--- config.mk ---
export PLATFORM = ihp-sg13g2
export DESIGN_NAME = instr_fetch_ctrl
export DESIGN_NICKNAME = d
export VERILOG_FILES = /design/src/rtl/instr_fetch_ctrl.sv
export SDC_FILE = /design/constraint.sdc
export NUM_CORES = 1
export LEC_CHECK = 0
export ABC_AREA = 1
export BUFFER_PORTS_ARGS = -buffer_cell sg13g2_buf_4
export CORE_MARGIN = 22
export CORE_UTILIZATION = 30
export CTS_CLUSTER_SIZE = 6
export DETAILED_ROUTE_END_ITERATION = 6
export GPL_TIMING_DRIVEN = 1
export PLACE_DENSITY = 0.47
export SLEW_MARGIN = 30
export SYNTH_ARGS = -nofsm -noshare
export SYNTH_HDL_FRONTEND = slang
export SYNTH_SLANG_ARGS = --single-unit
--- constraint.sdc ---
create_clock -name Clock -period 1.25 [get_ports Clock]
set_clock_uncertainty 0.05 [all_clocks]
set_input_delay 0.0625 -clock Clock [delete_from_list [all_inputs] [get_ports Clock]]
set_output_delay 0.0625 -clock Clock [all_outputs]
set_load 0.005 [all_outputs]
--- src/rtl/instr_fetch_ctrl.sv ---
// Fetch sequencer for a synchronous instruction ROM with a one-cycle read.
// Owns the PC and presents each instruction with its PC over valid/stall.
module instr_fetch_ctrl #(
  parameter int ADDR_W    = 8,
  parameter int INSTR_W   = 8,
  parameter int RESET_PC  = 0,
  parameter int LAST_ADDR = 255
) (
  input  logic               Clock,
  input  logic               Reset,
  input  logic               Start,
  input  logic               Stall,
  input  logic               Halt,
  input  logic               Redirect,
  input  logic [ADDR_W-1:0]  RedirectAddr,
  output logic [ADDR_W-1:0]  RomAddress,
  input  logic [INSTR_W-1:0] RomData,
  output logic [INSTR_W-1:0] Instruction,
  output logic [ADDR_W-1:0]  InstrPC,
  output logic               InstrValid,
  output logic               Busy,
  output logic               Done
);

  localparam logic [ADDR_W-1:0] PC_RST = ADDR_W'(RESET_PC);
  localparam logic [ADDR_W-1:0] PC_END = ADDR_W'(LAST_ADDR);
  localparam logic [ADDR_W-1:0] PC_ONE = ADDR_W'(1);

  typedef enum logic [1:0] {
    S_IDLE,
    S_RUN,
    S_HALTED,
    S_DONE
  } state_t;

  state_t            state_q, state_d;
  logic [ADDR_W-1:0] pc_q, pc_d;
  logic [ADDR_W-1:0] pend_q, pend_d;
  logic              pending_q, pending_d;

  logic run;
  logic valid;
  logic accept;
  logic held;

  assign run    = state_q == S_RUN;
  assign valid  = run & pending_q & ~Redirect;
  assign accept = valid & ~Stall;
  assign held   = run & pending_q & Stall;

  assign InstrValid  = valid;
  assign Instruction = valid ? RomData : '0;
  assign InstrPC     = pend_q;
  assign Busy        = run;
  assign Done        = state_q == S_DONE;

  // A held instruction is re-read so RomData stays stable under stall.
  always_comb begin
    RomAddress = pc_q;
    if (run && Redirect) begin
      RomAddress = RedirectAddr;
    end else if (held) begin
      RomAddress = pend_q;
    end
  end

  always_ff @(posedge Clock) begin
    if (Reset) begin
      state_q   <= S_IDLE;
      pc_q      <= PC_RST;
      pend_q    <= PC_RST;
      pending_q <= 1'b0;
    end else begin
      state_q   <= state_d;
      pc_q      <= pc_d;
      pend_q    <= pend_d;
      pending_q <= pending_d;
    end
  end

  always_comb begin
    state_d   = state_q;
    pc_d      = pc_q;
    pend_d    = pend_q;
    pending_d = pending_q;
    unique case (state_q)
      S_IDLE, S_DONE: begin
        if (Start) begin
          state_d   = S_RUN;
          pending_d = 1'b1;
          pend_d    = PC_RST;
          pc_d      = PC_RST + PC_ONE;
        end
      end
      S_HALTED: begin
        if (Start) begin
          state_d   = S_RUN;
          pending_d = 1'b1;
          pend_d    = pc_q;
          pc_d      = pc_q + PC_ONE;
        end
      end
      S_RUN: begin
        if (Halt) begin
          state_d   = S_HALTED;
          pending_d = 1'b0;
          if (Redirect) begin
            pc_d = RedirectAddr;
          end else if (accept || !pending_q) begin
            pc_d = pc_q;
          end else begin
            pc_d = pend_q;
          end
        end else if (Redirect) begin
          pending_d = 1'b1;
          pend_d    = RedirectAddr;
          pc_d      = RedirectAddr + PC_ONE;
        end else if (accept && pend_q == PC_END) begin
          // Park the PC at the restart address so Start re-issues it.
          state_d   = S_DONE;
          pending_d = 1'b0;
          pc_d      = PC_RST;
        end else if (held) begin
          pc_d = pc_q;
        end else begin
          pending_d = 1'b1;
          pend_d    = pc_q;
          pc_d      = pc_q + PC_ONE;
        end
      end
      default: begin
        state_d = S_IDLE;
      end
    endcase
  end

endmodule

==> results.toml, run 1 <==
[outcome]
status = "complete, but fails checks"
violations = "setup timing"

[flow_run]
drv_cap = 0

[sta]
rsz0062_at_grt = "true"
fanout_violations = 0
finalWorstSetupSlack_ns = -0.0374
hold_viol = 0
setup_viol = 6
slew_headroom_pct = 92.0
fin_crit_ns = 1.29
final-max-slew-violation-count = 0
worstMarginPinSlew_ns = 0.202
setup_tns_ns = -0.116
fin_crit_sh_pct = 103
max_freq_mhz = 777

[clock_network]
cts_tree = "built"
clock-sinks = 19
numCtsBuffers = 5
cts-htree-levels = 2
clk_pin_slew_worst_paths_ns = 0.04
clk_latency_ns = 0.19
root_buffer = "buf_4"
cts_buffer_depth = 2

[worst_setup_path]
cp_max_fo = 5
reg2reg_to = "pc_q[1]"
criticalPathCategory = "reg -> out"
r2r-start = "state_q[0]"
endpoint_kind = "output pin"
crit_path_end = "RomAddress[2]"
crit_path_start_kind = "flop"
rrSetupSlack_ns = 0.02
crit_start = "pending_q"
reg2reg_depth = 12
cp.required_ns = 1.14
critPathArrivalTime_ns = 1.17

[layout]
multi_input_area_sq_um = 1830
register_area_sq_um = 933
drive_gt1_share_pct = 27.7
syn_to_final_growth_pct = 51.1
final_nets = 413
fillers = 672
post-route-cell-area_sq_um = 4490
diodes = 0

[global_route]
grt_pass1_vias = 2180
track_usage_pct = 6.19
grt-ovfl-total = 0
grt_max_degree = 9
antenna_found_initial = 0
grt_pass1_wl_mm = 13.9

[floorplanning]
dieWidth_um = 144
core_sq_um = 9770
dieArea_sq_um = 20600
num_rows = 26
initial_core_util_pct = 30.4
pin_count = 49
die_h_um = 144
taps = 0

[placed_design]
port_buffers = 48
gp_congestion = 0.497
hpwl_mm = 7.73
dpl_cell_area_sq_um = 4110
pre_cts_ws_ns = -0.0351

[synthesis]
yosysSeqAreaShare_pct = 31.3
yosys_warnings = 1
synth-seq-cells = 19
syn_inst = 259
synthesis.area_sq_um = 2970
ys_types = 27
synth_area_per_cell_sq_um = 11.5

[power]
power_leakage_nw = 345
pwr_density_cell_nw_per_um2 = 405
irDropWorstVdd_mv = 2.98
p_total_mw = 1.82

[routing]
vias_per_cell = 5.28
first_pass_iters = 4
drt-total-wl_mm = 9.22
ant_nets = 0
wl_per_cell_um = 23.7
drc = 0
drt_iter0_drc = 114
vias = 2058

[hold_path]
hp-start = "Halt"
min-delay-path-class = "in -> reg"
## worst max-delay path, stage by stage (launching register included)
cell      delay [ns]
dfrbpq_1        0.21
nand2_1         0.13
nor2_2          0.15
buf_8           0.11
buf_1           0.07
a21oi_2         0.06
buf_1           0.07
a21o_1          0.11
buf_4           0.07
## repair_timing
action	in CTS	in global routing
pin swaps	5	18
endpoints found under the hold margin	5	0
hold buffers	1	0
endpoints found under the setup margin	16	33
resized for setup	11	26
setup buffers	13	8
## per-stage QoR
| stage | hold WS [ns] | util, % | instances |
|---|---|---|---|
| global route | 0.0282 | 46.0 | 390 |
| global placement | 0.181 | 42.1 | 366 |
| finish | 0.0328 | 46.0 | 390 |
| floorplan | 0.0652 | - | 277 |
| detailed placement | 0.176 | 42.1 | 366 |
| CTS | 0.0241 | 44.6 | 385 |
## cell usage after synthesis
library cell  count  area, sq um
a221oi_1          3         43.5
a21oi_2           1         14.5
nor2b_1           9         81.6
a22oi_1           3         32.5
a21oi_1          31          281
nor2_2            6         65.3
xnor2_1           2         29.0
nand2_1          35          254
tiehi             1         7.26
nand2b_1          4         36.3
nor2b_2           1         12.7
a21o_1            5         63.5
nand2_2           1         10.9
inv_2             3         21.8
o21ai_1          34          308
inv_4             2         21.8
nand3b_1          1         12.7
buf_8             2         47.2
nor3_1           11         99.8
nand3_1          14          127
inv_1            32          174
buf_2             2         18.1
nor2_1           32          232
buf_1             2         14.5
dfrbpq_1         19          931
nand4_1           2         21.8
and2_1            1         9.07
## how the worst min path moves through the flow
| stage | to | cells after the start |
|---|---|---|
| finish | state_q[0] | 2 |
| global route | state_q[0] | 2 |
| CTS | state_q[0] | 2 |
| detailed placement | state_q[1] | 2 |
| global placement | InstrPC[7] | 2 |
| floorplan | pc_q[0] | 1 |
## kinds of logic (layout without fill, tap and decap cells)
logic type                Yosys count  after routing  synth area share (%)
other                               1             19                 0.244
DFF                                19             19                  31.3
buffers and inverters              43            156                  10.0
xor gates and xnor gates            2              2                 0.977
AOI/OAI and AO/OA                  77             77                  25.0
and+or+nand+nor                   117            117                  32.4
## state kept, by name, summed over array words and instances (netlist names)
name,count
InstrPC,8
state_q,2
pc_q,8
pending_q,1
## final cells by class
class | count | share of cell area, %
flip-flops and latches | 19 | 20.8
tie cells | 19 | 3.07
inverters | 37 | 5.17
repair buffers | 113 | 28.5
multi-input cells | 196 | 40.8
clock inverters | 1 | 0.121
clock buffers | 5 | 1.62
## cell usage in the layout, fill, tap and decap left out, drive strengths merged
cell | netlist | layout
a21o | 5 | 5
a21oi | 32 | 32
a221oi | 3 | 3
a22oi | 3 | 3
and2 | 1 | 1
buf | 6 | 117
dfrbpq | 19 | 19
dlygate4sd3 | 0 | 1
inv | 37 | 38
nand2 | 36 | 36
nand2b | 4 | 4
nand3 | 14 | 14
nand3b | 1 | 1
nand4 | 2 | 2
nor2 | 38 | 38
nor2b | 10 | 10
nor3 | 11 | 11
o21ai | 34 | 34
tiehi | 1 | 19
xnor2 | 2 | 2
## where the power goes
part | internal [mW] | switching (mW)
Combinational | 0.282 | 0.303
Clock | 0.150 | 0.156
Sequential | 0.901 | 0.0283
Total | 1.33 | 0.487
## per-layer routing
metal,GRT usage [%],up-vias,wire length [um]
Metal5,0,-,0
Metal4,0.0467,0,143
Metal3,10.1,32,4270
Metal2,15.3,907,4820
Metal1,-,1119,-
No activity file was read; power rests on OpenSTA's default activity.
==> inputs of run 2 (changes only) <==
ABC_AREA = default   (was 1)
==> results.toml, run 2 <==
[outcome]
status = "complete, but fails checks"
violations = "setup timing"

[synthesis]
synth_top_area_cell = "dfrbpq_1"
synth_area_leaders = "dfrbpq_1 28%, mux2_1 9.2%, a221oi_1 7.8%"
yosysMostFrequentCell = "nand2_1"
synth_top_area_share_pct = 27.6
yosys_warnings = 1
synth_area_per_cell_sq_um = 13.2
synth-seq-cells = 19
ys_types = 31
syn_inst = 255
ys_top_cells_by_count = "30 x nand2_1, 27 x o21ai_1, 19 x dfrbpq_1"
synthesis.area_sq_um = 3370
yosysSeqAreaShare_pct = 27.6
synthFlopType = "dfrbpq_1"

[global_route]
grt-ovfl-total = 0
antenna_found_initial = 0
grt_max_degree = 9
grt_pass1_vias = 2309
grt_pass1_wl_mm = 15.9
track_usage_pct = 6.53

[routing]
drt-total-wl_mm = 10.6
drc = 0
drt_iter0_drc = 134
wl_per_cell_um = 27.4
first_pass_iters = 4
vias = 2236
ant_nets = 0
vias_per_cell = 5.81

[layout]
final_util_pct = 45.1
diodes = 0
drive_gt1_share_pct = 23.6
final_nets = 408
stdcell_count = 385
post-route-cell-area_sq_um = 4860
final_common_cell = "buf_1"
syn_to_final_growth_pct = 44.2
final_cell_mix = "55 x buf_1, 54 x buf_4, 27 x o21ai_1"

[clock_network]
numCtsBuffers = 5
clk_latency_ns = 0.20
clk_pin_slew_worst_paths_ns = 0.05
cts_buffer_depth = 2
cts_tree = "built"
root_buffer = "buf_4"
cts-htree-levels = 2
clock-sinks = 19

[worst_setup_path]
reg2reg_depth = 7
crit_family = "simple AND/OR/NAND/NOR gates"
critPathArrivalTime_ns = 1.17
cp_max_fo = 8
path_buf_inv = 3
rrSetupSlack_ns = 0
crit_chain = "nand2b_2 > nor2_2 > buf_8 > buf_8 > nand2_2 > o21ai_1 > mux2_1 > buf_8"
criticalPathCategory = "reg -> out"
r2r-start = "state_q[1]"
endpoint_kind = "output pin"
critPathMostFrequentCell = "buf_8"
crit_path_start_kind = "flop"
cp_slowest_cell = "dfrbpq_2"
crit_path_max_incr_delay_ns = 0.19
reg2reg_to = "InstrPC[2]"
crit_start = "state_q[1]"
cp.required_ns = 1.14

[floorplanning]
initial_core_util_pct = 31.2
pin_count = 49
dieWidth_um = 150
dieArea_sq_um = 22500
core_sq_um = 10800
die_h_um = 150
taps = 0
num_rows = 27

[placed_design]
dp.cells = 368
gp_congestion = 0.506
pre_cts_ws_ns = -0.0296
hpwl_mm = 8.69
dpl_cell_area_sq_um = 4550
port_buffers = 48

[sta]
final-max-slew-violation-count = 0
max_freq_mhz = 780
fin_crit_sh_pct = 103
hold_viol = 0
rsz0062_at_grt = "true"
finalWorstSetupSlack_ns = -0.0318
fin_crit_ns = 1.28
worstMarginPinSlew_ns = 0.225
whs_ns = 0.0167
slew_headroom_pct = 91.0
fanout_violations = 0
setup_viol = 8
setup_tns_ns = -0.108

[power]
irDropWorstVdd_mv = 2.98
pwr_density_cell_nw_per_um2 = 326
p_total_mw = 1.58
power_leakage_nw = 392

[hold_path]
holdPathEnd = "state_q[0]"
hold_depth = 3
min-delay-path-class = "in -> reg"
hp-start = "Start"

[flow_run]
drv_cap = 0
-- run 2: timing repair --
item                       CTS  global route
hold buffers                 0             0
setup endpoints to repair   28            32
resized for setup           10            22
pin swaps                    2            10
setup buffers                7             5
-- run 2: layer usage --
layer | routed length (um) | global-route usage [%] | up-vias | share of wire, %
Metal3 | 4720 | 10.7 | 29 | 45
Metal5 | 0 | 0 | - | 0
Metal2 | 5730 | 16.0 | 1023 | 54
Metal4 | 113 | 0.105 | 0 | 1.1
Metal1 | - | - | 1184 | -
-- run 2: final cells by class --
cell class | instances | area (sq um)
flip-flops and latches | 19 | 934
fillers | 710 | 5920
clock buffers | 5 | 72.6
repair buffers | 120 | 1340
clock inverters | 1 | 5.44
tie cells | 19 | 138
inverters | 8 | 49.0
multi-input cells | 213 | 2310
-- run 2: power by group --
group          internal, mW  switching (mW)  total, mW
Clock                 0.150           0.162      0.313
Combinational         0.202           0.205      0.407
Sequential            0.853          0.0110      0.864
Total                  1.21           0.378       1.58
-- run 2: logic make-up (layout without fill, tap and decap cells) --
family	Yosys count	in the layout	share of synthesized area, %
XOR/XNOR	3	3	1.29
other	1	19	0.216
AND/OR/NAND/NOR	113	113	30.0
flip-flops	19	19	27.6
buffers and inverters	22	134	5.39
AO/OA/AOI/OAI	80	80	26.3
multiplexers	17	17	9.16
-- run 2: how the worst max path moves through the flow --
stage                     depth (start not counted)              to  slack (ns)
after floorplan                                   7      InstrPC[1]         0.1
after global placement                            7         pc_q[3]       -0.02
after detailed placement                          7         pc_q[3]       -0.03
after CTS                                         8   RomAddress[7]       -0.04
after global routing                              6  Instruction[4]       -0.09
final                                             8   RomAddress[7]       -0.03
-- run 2: worst register-to-register path, delay by kind of cell (launching register included) --
kind / cells / stage delay [ns]
and+or+nand+nor: 2 / 0.31
AOI/OAI and AO/OA: 3 / 0.34
buffers and inverters: 2 / 0.23
DFF: 1 / 0.19
==> inputs of run 3 (changes only) <==
HOLD_SLACK_MARGIN = 0.05   (was default)
==> results.toml, run 3 (synthesis gave the netlist of run 2 again) <==
[layout]
diodes = 0
final_cell_mix = "55 x buf_1, 54 x buf_4, 27 x o21ai_1"
final_common_cell = "buf_1"
syn_to_final_growth_pct = 44.7
final_nets = 409
drive_gt1_share_pct = 23.6
stdcell_count = 386

[flow_run]
drv_cap = 0

[routing]
drt_iter0_drc = 138
drt-total-wl_mm = 10.6
vias_per_cell = 5.80
first_pass_iters = 4
ant_nets = 0
wl_per_cell_um = 27.5
drc = 0
vias = 2238

[worst_setup_path]
endpoint_kind = "output pin"
cp.required_ns = 1.14
cp_max_fo = 8
critPathArrivalTime_ns = 1.17
crit_path_start_kind = "flop"
criticalPathCategory = "reg -> out"

[floorplanning]
initial_core_util_pct = 31.2
die_h_um = 150
core_sq_um = 10800
dieWidth_um = 150
pin_count = 49
dieArea_sq_um = 22500
taps = 0
num_rows = 27

[power]
p_switching_uw = 375
switching_share_pct = 23.7
power_leakage_nw = 391
p_int_mw = 1.21
p_seq_share_pct = 54.6
irDropWorstVdd_mv = 2.98
pwr_density_cell_nw_per_um2 = 325
power_frac_comb_pct = 25.8
p_total_mw = 1.58
power_frac_clock_pct = 19.6

[clock_network]
root_buffer = "buf_4"
cts-htree-levels = 2
clk_pin_slew_worst_paths_ns = 0.05
cts_tree = "built"
clk_latency_ns = 0.19
clock-sinks = 19
numCtsBuffers = 5
cts_buffer_depth = 2

[global_route]
track_usage_pct = 6.55
grt_max_degree = 9
grt_pass1_wl_mm = 16.0
grt_pass1_vias = 2312
grt-ovfl-total = 0
antenna_found_initial = 0

[placed_design]
hpwl_mm = 8.69
gp_congestion = 0.506
dp.cells = 368
pre_cts_ws_ns = -0.0296
port_buffers = 48

[sta]
final-max-slew-violation-count = 0
whs_ns = 0.0569
fanout_violations = 0
worstMarginPinSlew_ns = 0.225
fin_crit_ns = 1.28
fin_crit_sh_pct = 102
finalWorstSetupSlack_ns = -0.0297
rsz0062_at_grt = "true"
hold_viol = 0
max_freq_mhz = 781
setup_viol = 8
slew_headroom_pct = 91.0

[hold_path]
min-delay-path-class = "in -> reg"

[outcome]
status = "complete, but fails checks"
violations = "setup timing"
run 3: path summary, 6_finish.rpt:
check / end / depth (start not counted) / from / slack [ns]
worst max register to register: InstrPC[2] / 7 / state_q[1] / 0
worst min register to register: state_q[0] / 2 / state_q[0] / 0.31
worst min-delay path: pc_q[1] / 4 / Reset / 0.06
worst max-delay path: RomAddress[7] / 8 / state_q[1] / -0.03
run 3: routing by layer:
layer   wire length (um)  track usage [%]  vias up
Metal1                 -                -     1185
Metal2              5760             16.1     1024
Metal3              4730             10.7       29
Metal4               114            0.105        0
Metal5                 0                0        -
run 3: per-stage QoR:
step / setup TNS (ns) / cell area, sq um / utilization, %
2_1_floorplan: 0 / 3500 / -
3_3_place_gp: -0.0183 / 4550 / 42.3
3_5_place_dp: -0.0954 / 4550 / 42.3
4_1_cts: -0.0688 / 4730 / 43.9
5_1_grt: -1.76 / 4870 / 45.2
6_report: -0.0986 / 4870 / 45.2
run 3: power by group through the flow:
stage / registers (mW) / clock network [mW] / logic, mW
global route: 0.866 / 0.343 / 0.446
finish: 0.865 / 0.310 / 0.409
detailed placement: 0.874 / 0 / 0.373
global placement: 0.874 / 0 / 0.376
CTS: 0.864 / 0.323 / 0.389
floorplan: 0.880 / 0 / 0.182
run 3: critical path, stage by stage, from the launching register on:
cell and delay (ns):
dfrbpq_2 0.19, nand2b_2 0.17, nor2_2 0.11, buf_8 0.12
buf_8 0.08, nand2_2 0.04, o21ai_1 0.04, mux2_1 0.13
buf_8 0.08
run 3: area by class of cell:
class	instances	area, sq um
Clock buffer	5	72.6
Fill cell	710	5910
Multi-Input combinational cell	213	2310
Tie cell	19	138
Inverter	8	49.0
Timing Repair Buffer	121	1360
Clock inverter	1	5.44
Sequential cell	19	934
run 3: timing repair:
item	in CTS	in global routing
hold endpoints to repair	1	0
gates resized for setup	10	22
setup buffers	7	5
endpoints found under the setup margin	28	32
hold buffers	1	0
pin swaps	2	10
gates cloned	0	0
